File: src/rtl/tt_sweep_capture_if.sv
// Signal bundle between the truth-table sweeper and its driver/observer.
// The netlist output y0 is carried here because the sweeper samples it.
interface tt_sweep_capture_if;
   logic        start;
   logic [15:0] expected_tt;
   logic [3:0]  x;
   logic        y0;
   logic        busy;
   logic        done;
   logic [15:0] tt;
   logic        match;
   logic [4:0]  mismatch_cnt;
   logic [3:0]  first_fail;
   logic        first_fail_valid;

   modport master (
      output start, expected_tt, y0,
      input  x, busy, done, tt, match, mismatch_cnt, first_fail, first_fail_valid
   );

   modport slave (
      input  start, expected_tt, y0,
      output x, busy, done, tt, match, mismatch_cnt, first_fail, first_fail_valid
   );
endinterface

File: src/rtl/tt_sweep_capture.sv
// Sweeps all 16 minterms of a 4-input netlist, captures its truth table and
// compares it bit-by-bit with a golden table captured at start.
module tt_sweep_capture #(
   parameter int unsigned SETTLE = 1
) (
   input logic               clk,
   input logic               rst,
   tt_sweep_capture_if.slave bus
);

   if (SETTLE < 1 || SETTLE > 15) begin : g_bad_settle
      $error("tt_sweep_capture: SETTLE must be in 1..15");
   end

   typedef enum logic [1:0] {
      IDLE  = 2'd0,
      SWEEP = 2'd1,
      DONE  = 2'd2
   } state_t;

   localparam logic [3:0] SC_LAST = 4'(SETTLE - 1);

   state_t      state_q, state_d;
   logic [3:0]  x_q, x_d;
   logic [3:0]  sc_q, sc_d;
   logic [15:0] exp_q, exp_d;
   logic [15:0] tt_q, tt_d;
   logic        busy_q, busy_d;
   logic        done_q, done_d;
   logic        match_q, match_d;
   logic [4:0]  cnt_q, cnt_d;
   logic [3:0]  ff_q, ff_d;
   logic        ffv_q, ffv_d;

   // NOTE: every variable gets a default before the case so no path through
   // the block leaves one unassigned; otherwise synthesis infers a latch.
   always_comb begin
      state_d = state_q;
      x_d     = x_q;
      sc_d    = sc_q;
      exp_d   = exp_q;
      tt_d    = tt_q;
      busy_d  = busy_q;
      done_d  = 1'b0;
      match_d = match_q;
      cnt_d   = cnt_q;
      ff_d    = ff_q;
      ffv_d   = ffv_q;

      unique case (state_q)
         IDLE: begin
            x_d    = 4'd0;
            busy_d = 1'b0;
            if (bus.start) begin
               exp_d   = bus.expected_tt;
               tt_d    = 16'd0;
               cnt_d   = 5'd0;
               ff_d    = 4'd0;
               ffv_d   = 1'b0;
               match_d = 1'b0;
               sc_d    = 4'd0;
               busy_d  = 1'b1;
               state_d = SWEEP;
            end
         end

         SWEEP: begin
            if (sc_q == SC_LAST) begin
               sc_d       = 4'd0;
               tt_d[x_q]  = bus.y0;
               if (bus.y0 != exp_q[x_q]) begin
                  cnt_d = cnt_q + 5'd1;
                  if (!ffv_q) begin
                     ff_d  = x_q;
                     ffv_d = 1'b1;
                  end
               end
               if (x_q == 4'd15) begin
                  // Final sample: results freeze here, x parks at 0 for DONE.
                  x_d     = 4'd0;
                  busy_d  = 1'b0;
                  done_d  = 1'b1;
                  match_d = (cnt_d == 5'd0);
                  state_d = DONE;
               end else begin
                  x_d = x_q + 4'd1;
               end
            end else begin
               sc_d = sc_q + 4'd1;
            end
         end

         DONE: begin
            x_d     = 4'd0;
            busy_d  = 1'b0;
            state_d = IDLE;
         end

         default: begin
            x_d     = 4'd0;
            busy_d  = 1'b0;
            state_d = IDLE;
         end
      endcase
   end

   // NOTE: state registers use non-blocking assignments so every flop samples
   // its pre-edge value, independent of statement order.
   always_ff @(posedge clk or posedge rst) begin
      if (rst) begin
         state_q <= IDLE;
         x_q     <= 4'd0;
         sc_q    <= 4'd0;
         exp_q   <= 16'd0;
         tt_q    <= 16'd0;
         busy_q  <= 1'b0;
         done_q  <= 1'b0;
         match_q <= 1'b0;
         cnt_q   <= 5'd0;
         ff_q    <= 4'd0;
         ffv_q   <= 1'b0;
      end else begin
         state_q <= state_d;
         x_q     <= x_d;
         sc_q    <= sc_d;
         exp_q   <= exp_d;
         tt_q    <= tt_d;
         busy_q  <= busy_d;
         done_q  <= done_d;
         match_q <= match_d;
         cnt_q   <= cnt_d;
         ff_q    <= ff_d;
         ffv_q   <= ffv_d;
      end
   end

   assign bus.x                = x_q;
   assign bus.busy             = busy_q;
   assign bus.done             = done_q;
   assign bus.tt               = tt_q;
   assign bus.match            = match_q;
   assign bus.mismatch_cnt     = cnt_q;
   assign bus.first_fail       = ff_q;
   assign bus.first_fail_valid = ffv_q;

endmodule
File: src/flat_wrapper.sv
// flat-port wrapper written by rule: the top's interface ports become plain ports
module tt_sweep_capture_flat 
#(
   parameter int unsigned SETTLE = 1
)
  (clk, rst, bus_start, bus_expected_tt, bus_y0, bus_x, bus_busy, bus_done, bus_tt, bus_match, bus_mismatch_cnt, bus_first_fail, bus_first_fail_valid);
  tt_sweep_capture_if bus_i ();
  input logic clk;
  input logic rst;
  input wire logic [$bits(bus_i.start)-1:0] bus_start;
  input wire logic [$bits(bus_i.expected_tt)-1:0] bus_expected_tt;
  input wire logic [$bits(bus_i.y0)-1:0] bus_y0;
  output wire logic [$bits(bus_i.x)-1:0] bus_x;
  output wire logic [$bits(bus_i.busy)-1:0] bus_busy;
  output wire logic [$bits(bus_i.done)-1:0] bus_done;
  output wire logic [$bits(bus_i.tt)-1:0] bus_tt;
  output wire logic [$bits(bus_i.match)-1:0] bus_match;
  output wire logic [$bits(bus_i.mismatch_cnt)-1:0] bus_mismatch_cnt;
  output wire logic [$bits(bus_i.first_fail)-1:0] bus_first_fail;
  output wire logic [$bits(bus_i.first_fail_valid)-1:0] bus_first_fail_valid;
  assign bus_i.start = bus_start;
  assign bus_i.expected_tt = bus_expected_tt;
  assign bus_i.y0 = bus_y0;
  assign bus_x = bus_i.x;
  assign bus_busy = bus_i.busy;
  assign bus_done = bus_i.done;
  assign bus_tt = bus_i.tt;
  assign bus_match = bus_i.match;
  assign bus_mismatch_cnt = bus_i.mismatch_cnt;
  assign bus_first_fail = bus_i.first_fail;
  assign bus_first_fail_valid = bus_i.first_fail_valid;
  tt_sweep_capture #(.SETTLE(SETTLE)) u_core (.clk(clk), .rst(rst), .bus(bus_i));
endmodule
File: config.mk
export PLATFORM = ihp-sg13g2
export DESIGN_NAME = tt_sweep_capture_flat
export DESIGN_NICKNAME = d
export VERILOG_FILES = /design/src/rtl/tt_sweep_capture_if.sv /design/src/rtl/tt_sweep_capture.sv /design/src/flat_wrapper.sv
export SDC_FILE = /design/constraint.sdc
export NUM_CORES = 1
export LEC_CHECK = 0
export BUFFER_PORTS_ARGS = -buffer_cell sg13g2_buf_2
export CAP_MARGIN = 40
export CORE_ASPECT_RATIO = 1.25
export CORE_MARGIN = 20
export CORE_UTILIZATION = 54
export DETAILED_ROUTE_END_ITERATION = 8
export PLACE_DENSITY_LB_ADDON = 0.1
export SYNTH_ARGS = -nofsm -noshare
export SYNTH_HDL_FRONTEND = slang
export SYNTH_SLANG_ARGS = --single-unit
File: constraint.sdc
create_clock -name clk -period 4.6 [get_ports clk]
set_clock_uncertainty 0.15 [all_clocks]
set_input_delay 0.23 -clock clk [delete_from_list [all_inputs] [get_ports clk]]
set_output_delay 0.23 -clock clk [all_outputs]
set_load 0.1 [all_outputs]
== Word level (Yosys, flattened, before mapping) ==
Cells that the tools add are included.

* Bits of input ports: 20
* Output and inout bits: 33
* Logic and storage cells: 79
* Bits in registers: 55

* Reductions and logical operators: 13
* Add/sub/neg operators: 3
* Eq/ne operators: 8
* $lt $le $gt $ge: 2
* Muxes and demuxes: 42

{| class="wikitable"
|+ Operators by type and width
! operator !! number
|-
| 16-bit 2-to-1 mux || 2
|-
| 4-bit 2-to-1 mux || 8
|-
| 16-bit case mux with 2 select lines || 1
|-
| 5-bit 2-to-1 mux || 5
|-
| 16-bit bitwise mux || 1
|-
| 4-bit case mux with 2 select lines || 2
|-
| 1-bit 2-to-1 mux || 13
|-
| 5-bit case mux with 2 select lines || 1
|-
| 4-bit by 1-bit adder with 4-bit output (second input constant) || 2
|-
| 4-bit AND reduction || 2
|-
| 2-bit 2-to-1 mux || 3
|-
| 2-bit by 1-bit != test with 1-bit output (second input constant) || 3
|-
| 1-bit case mux with 2 select lines || 3
|-
| 2-bit AND reduction || 3
|-
| 3-bit AND reduction || 2
|-
| 5-bit by 1-bit adder with 5-bit output (second input constant) || 1
|-
| 5-bit zero test || 1
|-
| 4-bit by 5-bit < comparator with 1-bit output (second input constant) || 1
|-
| 5-bit AND reduction || 1
|-
| 1-bit binary-select mux with 4-bit select || 1
|-
| 1-bit demux with 4-bit select || 1
|-
| 4-bit equality test (second input constant) || 1
|-
| 4-bit by 1-bit >= comparator with 1-bit output (second input constant) || 1
|-
| 4-bit zero test || 1
|-
| other kinds (7) || 8
|}

== Logic depth before layout (Yosys ltp) ==
Gate-level depths: netlist of the first run.

* Depth in word-level cells: 10
* Depth in mapped cells: 9

== Least setup slack after synthesis of the first run ==
No wires, ideal clock.

* Path kind: flip-flop to flip-flop
* From: register u_core.x_q[3], in the netlist u_core.bus.x[3]
* To: register u_core.match_q, in the netlist u_core.bus.match
* Path buffers: 3
* Library setup time: 116 ps
* Path slack: 2670 ps
* Cell stages (with the launch flop): 10
* Arrival: 1664 ps
* Data required time: 4334 ps
* Clock period less this slack: 1930 ps
* Cells stage by stage: dfrbpq_1 -> buf_16 -> buf_16 -> mux2_1 -> mux4_1 -> mux2_2 -> or2_1 -> buf_4 -> nor4_2 -> or3_1

* Cells in the longest elaborated chain, start to end: 10
* Elaborated cells on any way between the ends: 13

{| class="wikitable"
|+ Ends and longest elaborated chain
! element !! line !! text
|-
| start: declaration || tt_sweep_capture.sv:24 || <nowiki>logic [3:0] x_q, x_d;</nowiki>
|-
| start signal: assignment || tt_sweep_capture.sv:112 || <nowiki>x_q <= 4'd0;</nowiki>
|-
| start signal: assignment || tt_sweep_capture.sv:124 || <nowiki>x_q <= x_d;</nowiki>
|-
| 1-bit binary-select mux with 4-bit select || tt_sweep_capture.sv:71 || <nowiki>if (bus.y0 != exp_q[x_q]) begin</nowiki>
|-
| 1-bit 2-to-1 mux (implied by the code) || tt_sweep_capture.sv:71 ||
|-
| 1-bit != test || tt_sweep_capture.sv:71 ||
|-
| 5-bit 2-to-1 mux || tt_sweep_capture.sv:71 ||
|-
| 5-bit 2-to-1 mux || tt_sweep_capture.sv:68 || <nowiki>if (sc_q == SC_LAST) begin</nowiki>
|-
| 5-bit 2-to-1 mux || tt_sweep_capture.sv:50 || <nowiki>unique case (state_q)</nowiki>
|-
| 5-bit zero test || tt_sweep_capture.sv:83 || <nowiki>match_d = (cnt_d == 5'd0);</nowiki>
|-
| 1-bit 2-to-1 mux || tt_sweep_capture.sv:78 || <nowiki>if (x_q == 4'd15) begin</nowiki>
|-
| 1-bit 2-to-1 mux || tt_sweep_capture.sv:68 ||
|-
| 1-bit case mux with 2 select lines || tt_sweep_capture.sv:50 ||
|-
| end signal: assignment || tt_sweep_capture.sv:130 || <nowiki>match_q <= match_d;</nowiki>
|-
| end: declaration || tt_sweep_capture.sv:30 || <nowiki>logic match_q, match_d;</nowiki>
|}

Several ways; a longest one is shown, not always the timed one. The select of a mux whose other input is x is not followed.
A chain may end at the register's enable or synchronous reset.

== Final worst setup path of the first run ==
Ends and elaborated chain as after synthesis.

==> results of run 1 <==
-- synth_stat cells --
cell | number | area share
sg13g2_inv_1 | 14 | 0.015
sg13g2_mux4_1 | 2 | 0.015
sg13g2_nor2b_1 | 8 | 0.015
sg13g2_nand4_1 | 5 | 0.011
sg13g2_nand3_1 | 10 | 0.018
sg13g2_nor2_1 | 14 | 0.020
sg13g2_nand2_1 | 10 | 0.015
sg13g2_xor2_1 | 2 | 0.0059
sg13g2_and4_1 | 1 | 0.0029
sg13g2_o21ai_1 | 41 | 0.075
sg13g2_buf_16 | 2 | 0.018
sg13g2_xnor2_1 | 2 | 0.0059
sg13g2_nor3_1 | 5 | 0.0092
sg13g2_a21oi_1 | 23 | 0.042
sg13g2_nor4_2 | 1 | 0.0044
sg13g2_dfrbpq_1 | 55 | 0.54
sg13g2_buf_1 | 9 | 0.013
sg13g2_buf_4 | 1 | 0.0029
sg13g2_mux2_2 | 2 | 0.0081
sg13g2_a22oi_1 | 2 | 0.0044
sg13g2_nor4_1 | 1 | 0.0022
sg13g2_nand2b_1 | 2 | 0.0037
sg13g2_or4_1 | 1 | 0.0029
sg13g2_and2_1 | 7 | 0.013
sg13g2_a21o_1 | 8 | 0.020
sg13g2_mux2_1 | 27 | 0.099
sg13g2_or3_1 | 1 | 0.0026
sg13g2_or2_1 | 3 | 0.0055
sg13g2_buf_2 | 3 | 0.0055
-- registers in the layout (all words and copies together), names as in the netlist --
register	cells
u_core.bus.busy	1
u_core.bus.done	1
u_core.bus.first_fail	4
u_core.bus.first_fail_valid	1
u_core.bus.match	1
u_core.bus.mismatch_cnt	5
u_core.bus.tt	16
u_core.bus.x	4
u_core.exp_q	16
u_core.sc_q	4
u_core.state_q	2
-- worst min-delay path by stage --
stage	to	slack [ns]	depth (start not counted)
floorplan	u_core.sc_q[3]	0.12	1
global placement	u_core.bus.tt[8]	0.13	2
detailed placement	u_core.bus.tt[11]	0.14	2
CTS	u_core.exp_q[4]	0.02	2
global route	u_core.exp_q[10]	0.004	2
finish	u_core.exp_q[4]	0.03	2
-- layout by cell type (no fill, tap or decap) --
master,n
sg13g2_a21o_1,8
sg13g2_a21oi_1,23
sg13g2_a22oi_1,2
sg13g2_and2_1,7
sg13g2_and4_1,1
sg13g2_buf_1,21
sg13g2_buf_2,52
sg13g2_buf_4,9
sg13g2_dfrbpq_1,55
sg13g2_inv_1,15
sg13g2_mux2_1,27
sg13g2_mux2_2,2
sg13g2_mux4_1,2
sg13g2_nand2_1,10
sg13g2_nand2b_1,2
sg13g2_nand3_1,10
sg13g2_nand4_1,5
sg13g2_nor2_1,14
sg13g2_nor2b_1,8
sg13g2_nor3_1,5
sg13g2_nor4_1,1
sg13g2_nor4_2,1
sg13g2_o21ai_1,41
sg13g2_or2_1,3
sg13g2_or3_1,1
sg13g2_or4_1,1
sg13g2_xnor2_1,2
sg13g2_xor2_1,2
-- logic make-up after synthesis --
group | after synthesis
compound gates | 74
xor+xnor | 4
buf+inv | 29
flops | 55
mux | 31
simple gates | 69
-- metal layers --
metal,part of all wire,routed length [um],track usage,vias up
Metal2,0.55,4850,0.175,969
Metal5,0,0,0,-
Metal4,0.027,242,0.00178,0
Metal1,-,-,-,1100
Metal3,0.43,3770,0.101,43
-- layout make-up --
cell class	instances	area (um2)	share of cell area
multi-input cells	178	1990	0.360
clock inverters	1	5.44	0.000986
flip-flops and latches	55	2690	0.488
repair buffers	73	624	0.113
clock buffers	9	131	0.0237
inverters	14	76.2	0.0138
-- metrics by stage --
step,power (mW),cells,worst slack (ns)
finish,1.68,330,2.69
global route,1.75,330,2.57
global placement,1.52,320,2.72
CTS,1.69,330,2.69
floorplan,1.41,262,2.67
detailed placement,1.53,320,2.70
-- power by group through the flow --
| stage | clock network [mW] | logic, mW | registers [mW] |
|---|---|---|---|
| after floorplan | 0 | 0.301 | 1.11 |
| after global placement | 0 | 0.607 | 0.908 |
| after detailed placement | 0 | 0.616 | 0.910 |
| after CTS | 0.172 | 0.618 | 0.902 |
| after global routing | 0.186 | 0.654 | 0.911 |
| final | 0.167 | 0.618 | 0.900 |
==> summary.md, run 1 <==
| Metric | Value |
|---|---|
| Core Rows | 27 |
| Sequential share of the synthesized area | 0.544 |
| Total net switching power | 584 uW |
| Status | complete, no violations |
| Crit path launch type | flop |
| GRT Resource Usage Total | 0.0671 |
| Dominant combinational cell family by area after synthesis | compound AO/OA/AOI/OAI gates |
| Top Family by Delay on Critical Path | multiplexers |
| Internal power of the cells | 1.10 mW |
| LEAKAGE | 229 nW |
| Slowest stage cell on the critical path | sg13g2_dfrbpq_1 |
| Netlist cell types | 29 |
| End of the worst register-to-register path | u_core.bus.match |
| Number of storage elements in the synthesis netlist | 55 |
| Worst-Skew Late Latency | 0.23 ns |
| Fraction of synthesized area in multiplexers | 0.122 |
| Fraction of the cycle the final worst path needs | 0.416 |
| First-pass GRT wire length | 13700 um |
| Clk network pwr share | 0.099 |
| Number of global-route vias before repair | 2205 |
| Via count | 2112 |
| Violation count after the first detailed-routing iteration | 114 |
| Overflow left after global routing | 0 |
| TritonCTS clock tree | built |
| Nature of the critical path endpoint | flop |
| Number of diodes | 0 |
| Clock slew at the register clock pins of the worst setup and hold paths | 0.05 ns |
| Clock Tree Root | sg13g2_buf_4 |
| Final-report hold violation count | 0 |
| Worst r2r src | u_core.bus.x[3] |
| Post-synthesis compound-gate area fraction | 0.142 |
| Final RePlAce weighted congestion | 0.522 |
| Number of setup violations in the final report | 0 |
| Number of max-fanout violations in the final report | 0 |
| Clock Sink Count | 55 |
| Number of buffers and inverters on the critical path | 1 |
| Data required time at the worst endpoint | 4.57 ns |
| Number of buffers created by CTS | 9 |
| Post-Syn Instances | 262 |
| Overall die area | 18500 um2 |
| Yosys synthesis warning count | 1 |
| Max Transition Viols Final | 0 |
| Total setup buffers inserted after CTS | 0 |
| Path depth of the worst reg2reg path | 7 |
| Detailed placer's ending HPWL | 7050 um |
| Sw Share | 0.347 |
| Final critical delay including setup and external delays | 1.91 ns |
| Chip width | 126 um |
| Number of instances resized during post-cts repair | 0 |
| DRC viols | 0 |
| Max IR drop VDD | 1800 uV |
| Final core utilization | 0.633 |
| Maximum single-stage delay on the critical path | 0.30 ns |
| Top fanout value on the critical path | 8 |
| Post-synth net total | 282 |
| Area of the core | 8720 um2 |
| Maximum buffer depth of the clock tree | 2 |
| Number of fill cells | 450 |
| Count of pins on the block boundary | 53 |
| Routed Wire Length | 8860 um |
| Setup crit end | u_core.bus.match |
| Post-synthesis simple-gate area fraction | 0.125 |
| Remaining antenna violation count | 0 |
| Layout area overhead | 11.3% |
| Hold Crit Start | bus_expected_tt[4] |
| Mean number of vias per cell | 6.40 |
| Kind of critical path | flop to flop |
| Achievable frequency | 523 MHz |
| Average cell area after synthesis | 18.9 um2 |
| Gate power share | 0.367 |
| Hold-fix buffer count after cts | 0 |
| Crit path launch | u_core.bus.x[3] |
| Total iterations of the first detailed-routing run | 4 |
| # port buffers | 52 |
| Standard cell area after detailed placement | 5380 um2 |
| Maximum number of pins on one net before global-route repair | 9 |
| Xor/xnor cell area share of the yosys netlist | 0.0117 |
| Rel. slew slack | 0.799 |
| Number of nets at the end of the flow | 351 |
| Total negative setup slack | 0 ns |
| Layout cell share with drive strength beyond 1 | 0.194 |
| Detail-routed net length per standard cell | 26.8 um |
| Kind of path behind the tightest hold check | input pin to flop |
| Cell depth of the worst setup path | 7 |
| Max-capacitance violation count | 0 |
| Tap cell count | 0 |
| Floorplan die height | 147 um |
| Cells traversed along the worst timing path | buf_1, mux2_1, mux4_1, mux2_2, or2_1, nor4_2, or3_1 |
| Data arrival time of the critical path | 1.89 ns |
| Slack of the worst reg-to-reg path | 2.69 ns |
| Power density normalized to cell area | 305 nW/um2 |
| Number of antenna violations at the first check in global routing | 0 |
| Setup repair after global routing missed its margin | false |
| Summed instance area of the synthesized netlist | 4960 um2 |
| Worst hold slack after final layout | 0.0336 ns |
| Number of levels in the clock H-tree | 3 |
| Initial core utilization | 0.568 |
| Final non-filler cell area | 5520 um2 |
| Fraction of power consumed by sequential logic | 0.534 |
| Transition at the pin with the smallest max-transition slack | 0.504 ns |
Note: power is estimated with default switching activity, not from simulation.
==> run 2, diff against run 1 <==
==> constraint.sdc (replaced) <==
create_clock -name clk -period 1.88 [get_ports clk]
set_clock_uncertainty 0.15 [all_clocks]
set_input_delay 0.094 -clock clk [delete_from_list [all_inputs] [get_ports clk]]
set_output_delay 0.094 -clock clk [all_outputs]
set_load 0.1 [all_outputs]
==> summary.md, run 2 (same netlist as run 1, synthesis figures left out) <==
| Metric | Value |
|---|---|
| Maximum number of pins on one net before global-route repair | 9 |
| Tap cell count | 0 |
| Worst hold slack after final layout | 0.0100 ns |
| Cell depth of the worst min-delay path | 3 |
| Overall die area | 18500 um2 |
| Chip width | 126 um |
| Worst setup slack after layout | 0.228 ns |
| Gate power share | 0.368 |
| Via count | 2179 |
| First-pass GRT wire length | 14600 um |
| Setup repair after global routing missed its margin | false |
| Violation count after the first detailed-routing iteration | 141 |
| TritonCTS clock tree | built |
| Data arrival time of the critical path | 1.62 ns |
| Transition at the pin with the smallest max-transition slack | 0.259 ns |
| Detail-routed net length per standard cell | 25.9 um |
| Initial core utilization | 0.568 |
| LEAKAGE | 215 nW |
| Final critical delay including setup and external delays | 1.65 ns |
| Final cell count without fillers | 358 |
| Layout cell share with drive strength beyond 1 | 0.187 |
| Kind of critical path | flop to flop |
| Worst r2r src | u_core.bus.x[3] |
| Fraction of power consumed by sequential logic | 0.524 |
| Number of buffers created by CTS | 9 |
| Clock Sink Count | 55 |
| Final RePlAce weighted congestion | 0.527 |
| Clock slew at the register clock pins of the worst setup and hold paths | 0.05 ns |
| Number of levels in the clock H-tree | 3 |
| End point of the most critical hold path | u_core.bus.tt[15] |
| Overflow left after global routing | 0 |
| DP Worst Slack | 0.247 ns |
| Area of the core | 8720 um2 |
| Hold Crit Start | bus_y0 |
| Routed Wire Length | 9270 um |
| Final-report hold violation count | 0 |
| Achievable frequency | 605 MHz |
| Top fanout value on the critical path | 8 |
| Crit path launch | u_core.bus.x[3] |
| Number of nets at the end of the flow | 373 |
| Fraction of the cycle the final worst path needs | 0.879 |
| Kind of path behind the tightest hold check | input pin to flop |
| # port buffers | 52 |
| Max IR drop VDD | 5010 uV |
| Number of diodes | 0 |
| Power density normalized to cell area | 718 nW/um2 |
| Clock Tree Root | sg13g2_buf_4 |
| Rel. slew slack | 0.897 |
| Maximum single-stage delay on the critical path | 0.23 ns |
| Number of global-route vias before repair | 2202 |
| Crit path launch type | flop |
| Number of fill cells | 421 |
| Total setup buffers inserted after CTS | 0 |
| Status | complete, no violations |
| Wl on Metal2 | 5060 um |
| Core Rows | 27 |
| Total negative setup slack | 0 ns |
| Count of pins on the block boundary | 53 |
| Slowest stage cell on the critical path | sg13g2_dfrbpq_2 |
| Metal3 wire len | 3830 um |
| Number of max-fanout violations in the final report | 0 |
| Remaining antenna violation count | 0 |
| Layout area overhead | 18.6% |
| Total net switching power | 1.47 mW |
| Clk network pwr share | 0.108 |
| Path depth of the worst reg2reg path | 7 |
| Data required time at the worst endpoint | 1.85 ns |
| DRC viols | 0 |
| Detailed placer's ending HPWL | 7110 um |
| Total iterations of the first detailed-routing run | 4 |
| Slack of the worst reg-to-reg path | 0.23 ns |
| Number of antenna violations at the first check in global routing | 0 |
| Max Transition Viols Final | 0 |
| WL Metal4 | 305 um |
| Top library cells by usage in the layout, fill and taps aside | sg13g2_dfrbpq_1, sg13g2_buf_2, sg13g2_o21ai_1 |
| Number of placed instances with taps included | 326 |
| Internal power of the cells | 2.76 mW |
| GRT Resource Usage Total | 0.0704 |
| Max-capacitance violation count | 0 |
| Nature of the critical path endpoint | flop |
| End of the worst register-to-register path | u_core.bus.match |
| Number of setup violations in the final report | 0 |
| Maximum buffer depth of the clock tree | 2 |
| Leading cell type in the layout, fill and taps excluded | sg13g2_dfrbpq_1 |
| Worst-Skew Late Latency | 0.23 ns |
| Mean number of vias per cell | 6.09 |
| Floorplan die height | 147 um |
| Cells traversed along the worst timing path | buf_4, mux2_1, mux4_1, mux2_2, or2_1, nor4_2, or3_1 |
| Sw Share | 0.347 |
==> run 2: cell count changes in the layout (fill, tap and decap cells not counted) <==
cell,change
sg13g2_dlygate4sd3_1,+16
sg13g2_buf_1,+10
sg13g2_dfrbpq_1,-1
sg13g2_buf_4,+1
sg13g2_dfrbpq_2,+1
sg13g2_buf_2,+1
==> run 2: layer usage <==
metal   global-route usage  share of wire  up-vias
Metal5                   0         0.0077        -
Metal4            0.000763          0.033        5
Metal3              0.0995           0.41       54
Metal2               0.193           0.55      963
Metal1                   -              -     1157
==> run 2: how the worst max path moves through the flow <==
stage	slack, ns	end	cells after the start
global placement	0.28	u_core.bus.match	7
finish	0.23	u_core.bus.match	7
CTS	0.24	u_core.bus.match	7
detailed placement	0.25	u_core.bus.match	7
global route	0.16	u_core.bus.match	7
floorplan	0.09	u_core.bus.match	7
==> run 2: final cells by class <==
class	instances	area, um2	share of cell area
Clock inverter	1	5.44	0.000926
Multi-Input combinational cell	178	1990	0.338
Timing Repair Buffer	95	938	0.160
Sequential cell	55	2700	0.459
Inverter	14	76.2	0.0130
Clock buffer	15	174	0.0296
==> run 2: repair_timing <==
action                     CTS  global route
hold buffers                16             0
setup endpoints to repair    0             0
resized for setup            0             0
hold endpoints to repair    16             0
==> run 2: through the flow <==
| step | power, mW | area, um2 | util |
|---|---|---|---|
| after global placement | 3.75 | 5440 | 0.624 |
| after global routing | 4.41 | 5880 | 0.674 |
| after floorplan | 3.44 | 4960 | - |
| final | 4.22 | 5880 | 0.674 |
| after CTS | 4.24 | 5880 | 0.674 |
| after detailed placement | 3.76 | 5440 | 0.624 |
==> run 2: critical path: cells and delay by family (launching register included) <==
family	cells	cell delay, ns
buffers and inverters	1	0.14
flip-flops	1	0.23
multiplexers	3	0.56
AND/OR/NAND/NOR	3	0.46
==> run 2: power by group through the flow <==
stage	sequential, mW	combinational (mW)	clock [mW]
after floorplan	2.71	0.736	0
after global placement	2.24	1.51	0
after detailed placement	2.24	1.52	0
after CTS	2.22	1.55	0.469
after global routing	2.25	1.65	0.510
final	2.21	1.55	0.455
==> run 3, diff against run 2 <==
--- a/config.mk
+++ b/config.mk
@@ -5,13 +5,14 @@
 export SDC_FILE = /design/constraint.sdc
 export NUM_CORES = 1
 export LEC_CHECK = 0
+export ABC_AREA = 1
 export BUFFER_PORTS_ARGS = -buffer_cell sg13g2_buf_2
 export CAP_MARGIN = 40
 export CORE_ASPECT_RATIO = 1.25
 export CORE_MARGIN = 20
 export CORE_UTILIZATION = 54
 export DETAILED_ROUTE_END_ITERATION = 8
-export PLACE_DENSITY_LB_ADDON = 0.1
+export PLACE_DENSITY = 0.82
 export SYNTH_ARGS = -nofsm -noshare
 export SYNTH_HDL_FRONTEND = slang
 export SYNTH_SLANG_ARGS = --single-unit
==> summary.md, run 3 <==
| Metric | Value |
|---|---|
| Maximum buffer depth of the clock tree | 2 |
| Clock slew at the register clock pins of the worst setup and hold paths | 0.05 ns |
| Rel. slew slack | 0.881 |
| Biggest area contributors in the synthesized netlist | sg13g2_dfrbpq_1, sg13g2_nor2_1, sg13g2_o21ai_1, sg13g2_mux2_1, sg13g2_nand2_1 |
| Worst-Skew Late Latency | 0.24 ns |
| Number of antenna violations at the first check in global routing | 0 |
| Predominant post-synthesis flop cell | sg13g2_dfrbpq_1 |
| Post-Syn Instances | 314 |
| Kind of critical path | flop to flop |
| # port buffers | 52 |
| Core Rows | 27 |
| Cells traversed along the worst timing path | buf_1, inv_8, nor2_2, nand2_1, nand2_2, nor2_2, nor2_2, nor2_2, nand3_1, nand2_2, nand2_1, xnor2_1, nor2_1, nand2_1, nor2_1, nand2_1, nand2_1 |
| Remaining antenna violation count | 0 |
| Sequential share of the synthesized area | 0.536 |
| Data required time at the worst endpoint | 1.85 ns |
| Maximum single-stage delay on the critical path | 0.20 ns |
| Violation count after the first detailed-routing iteration | 132 |
| Max-capacitance violation count | 0 |
| Layout area overhead | 20.1% |
| Mean number of vias per cell | 5.48 |
| Number of fill cells | 425 |
| Floorplan die height | 148 um |
| Global routing usage on Metal4 | 0 |
| Number of global-route vias before repair | 2247 |
| Nature of the critical path endpoint | flop |
| Global-route track usage on Metal2 | 0.192 |
| Number of levels in the clock H-tree | 3 |
| Number of buffers created by CTS | 9 |
| LEAKAGE | 209 nW |
| TritonCTS clock tree | built |
| Power density normalized to cell area | 776 nW/um2 |
| Total iterations of the first detailed-routing run | 4 |
| Number of storage elements in the synthesis netlist | 55 |
| Crit path launch type | flop |
| Summed instance area of the synthesized netlist | 5030 um2 |
| Most heavily used metal layer in global routing | Metal2 |
| Setup repair after global routing missed its margin | false |
| Max Transition Viols Final | 0 |
| Status | complete, no violations |
| Fraction of the cycle the final worst path needs | 0.899 |
| Synth top area share | 0.536 |
| Layout cell share with drive strength beyond 1 | 0.216 |
| First-pass GRT wire length | 14300 um |
| GRT Resource Usage Total | 0.0687 |
| Overall die area | 18700 um2 |
| Initial core utilization | 0.574 |
| Max IR drop VDD | 8670 uV |
| Worst hold slack after final layout | 0.0241 ns |
| Top library cells by usage in the layout, fill and taps aside | sg13g2_buf_2, sg13g2_dfrbpq_1, sg13g2_nor2_1 |
| Top fanout value on the critical path | 6 |
| Netlist cell types | 26 |
| Final-report hold violation count | 0 |
| Number of max-fanout violations in the final report | 0 |
| Tap cell count | 0 |
| Final critical delay including setup and external delays | 1.69 ns |
| Number of setup violations in the final report | 0 |
| Critical Path Most Common Cell | sg13g2_nand2_1 |
| Final core utilization | 0.689 |
| Transition at the pin with the smallest max-transition slack | 0.297 ns |
| Count of pins on the block boundary | 53 |
| Total Power Consumption | 4.69 mW |
| Chip width | 126 um |
| Top cell type by total area after synthesis | sg13g2_dfrbpq_1 |
| Via count | 2284 |
| Number of nets at the end of the flow | 433 |
| Final cell count without fillers | 417 |
| Slowest stage cell on the critical path | sg13g2_dfrbpq_2 |
| Number of diodes | 0 |
| Number of placed instances with taps included | 382 |
| Number of instances resized during post-cts repair | 0 |
| Data arrival time of the critical path | 1.67 ns |
| Detailed placer's ending HPWL | 7040 um |
| Clock Tree Root | sg13g2_buf_4 |
| Most common cell in the synthesized netlist | sg13g2_dfrbpq_1 |
| Final RePlAce weighted congestion | 0.500 |
| Kind of path behind the tightest hold check | input pin to asynchronous set/reset pin |
| Area of the core | 8770 um2 |
| Average cell area after synthesis | 16.0 um2 |
| Overflow left after global routing | 0 |
| Maximum number of pins on one net before global-route repair | 9 |
| Post-synth net total | 334 |
| Yosys synthesis warning count | 1 |
| Detail-routed net length per standard cell | 21.6 um |
| Clock Sink Count | 55 |
| Routed Wire Length | 9010 um |
| Metal3 Track Usage GR | 0.0952 |
| Total negative setup slack | 0 ns |
| DRC viols | 0 |
| Most common library cells after synthesis | sg13g2_dfrbpq_1, sg13g2_nor2_1, sg13g2_inv_1, sg13g2_o21ai_1, sg13g2_nand2_1 |
| Achievable frequency | 592 MHz |
==> run 3: cell types whose count changed after synthesis, sizes merged, moves of 3 or more <==
| cell | change |
|---|---|
| a21o | -3 |
| a21oi | -15 |
| and2 | -7 |
| buf | -6 |
| inv | +30 |
| mux2 | -13 |
| nand2 | +36 |
| nand3 | +5 |
| nor2 | +47 |
| nor2b | -6 |
| o21ai | -3 |
| or2 | -3 |
==> run 3: power by group <==
group          switching, mW  internal, mW
Sequential             0.153          2.11
Combinational           1.37         0.606
Clock                  0.243         0.208
==> run 3: cell type report <==
| cell class | instances | area (um2) | area share |
|---|---|---|---|
| Sequential cell | 55 | 2700 | 0.447 |
| Multi-Input combinational cell | 206 | 1960 | 0.324 |
| Timing Repair Buffer | 97 | 954 | 0.158 |
| Clock inverter | 1 | 5.44 | 0.000901 |
| Inverter | 44 | 256 | 0.0424 |
| Clock buffer | 14 | 167 | 0.0276 |
==> run 3: path summary, 6_finish.rpt <==
check	slack (ns)	endpoint	start	cells after the start
min in group clk	0.11	u_core.sc_q[0]	bus_start	4
max	0.19	u_core.bus.match	u_core.bus.x[0]	17
max in group asynchronous	1.04	u_core.bus.mismatch_cnt[4]	rst	4
min reg2reg	0.15	u_core.bus.tt[1]	u_core.bus.tt[1]	2
max reg2reg	0.19	u_core.bus.match	u_core.bus.x[0]	17
min	0.02	u_core.exp_q[7]	rst	2
==> run 3: worst max-delay path, delay by kind of cell, from the launching register on <==
family        cells  cell delay, ns
xor+xnor          1            0.13
flops             1            0.20
buf+inv           2            0.18
simple gates     14            0.92
==> run 3: logic make-up (layout without fill, tap and decap cells) <==
kind of cell,count (synthesis),after routing,share of synthesized area
compound gates,52,52,0.0977
xor+xnor,5,5,0.0144
buf+inv,53,156,0.0750
flops,55,55,0.536
mux,16,16,0.0577
simple gates,133,133,0.220
==> run 3: what timing repair did <==
item / in CTS / in global routing
setup buffers: 0 / 3
setup endpoints to repair: 0 / 1
hold endpoints to repair: 19 / 0
hold buffers: 17 / 0
==> run 3: through the flow <==
step | instance area, um2 | setup slack (ns)
floorplan | 5030 | 0.0653
global placement | 5570 | 0.209
detailed placement | 5570 | 0.151
CTS | 6020 | 0.137
global route | 6040 | 0.0227
finish | 6040 | 0.189
==> run 3: routing by layer <==
layer | up-vias | share of wire | wire length, um
Metal1 | 1258 | - | -
Metal2 | 976 | 0.58 | 5240
Metal3 | 48 | 0.38 | 3460
Metal4 | 2 | 0.033 | 298
Metal5 | - | 0.00078 | 7
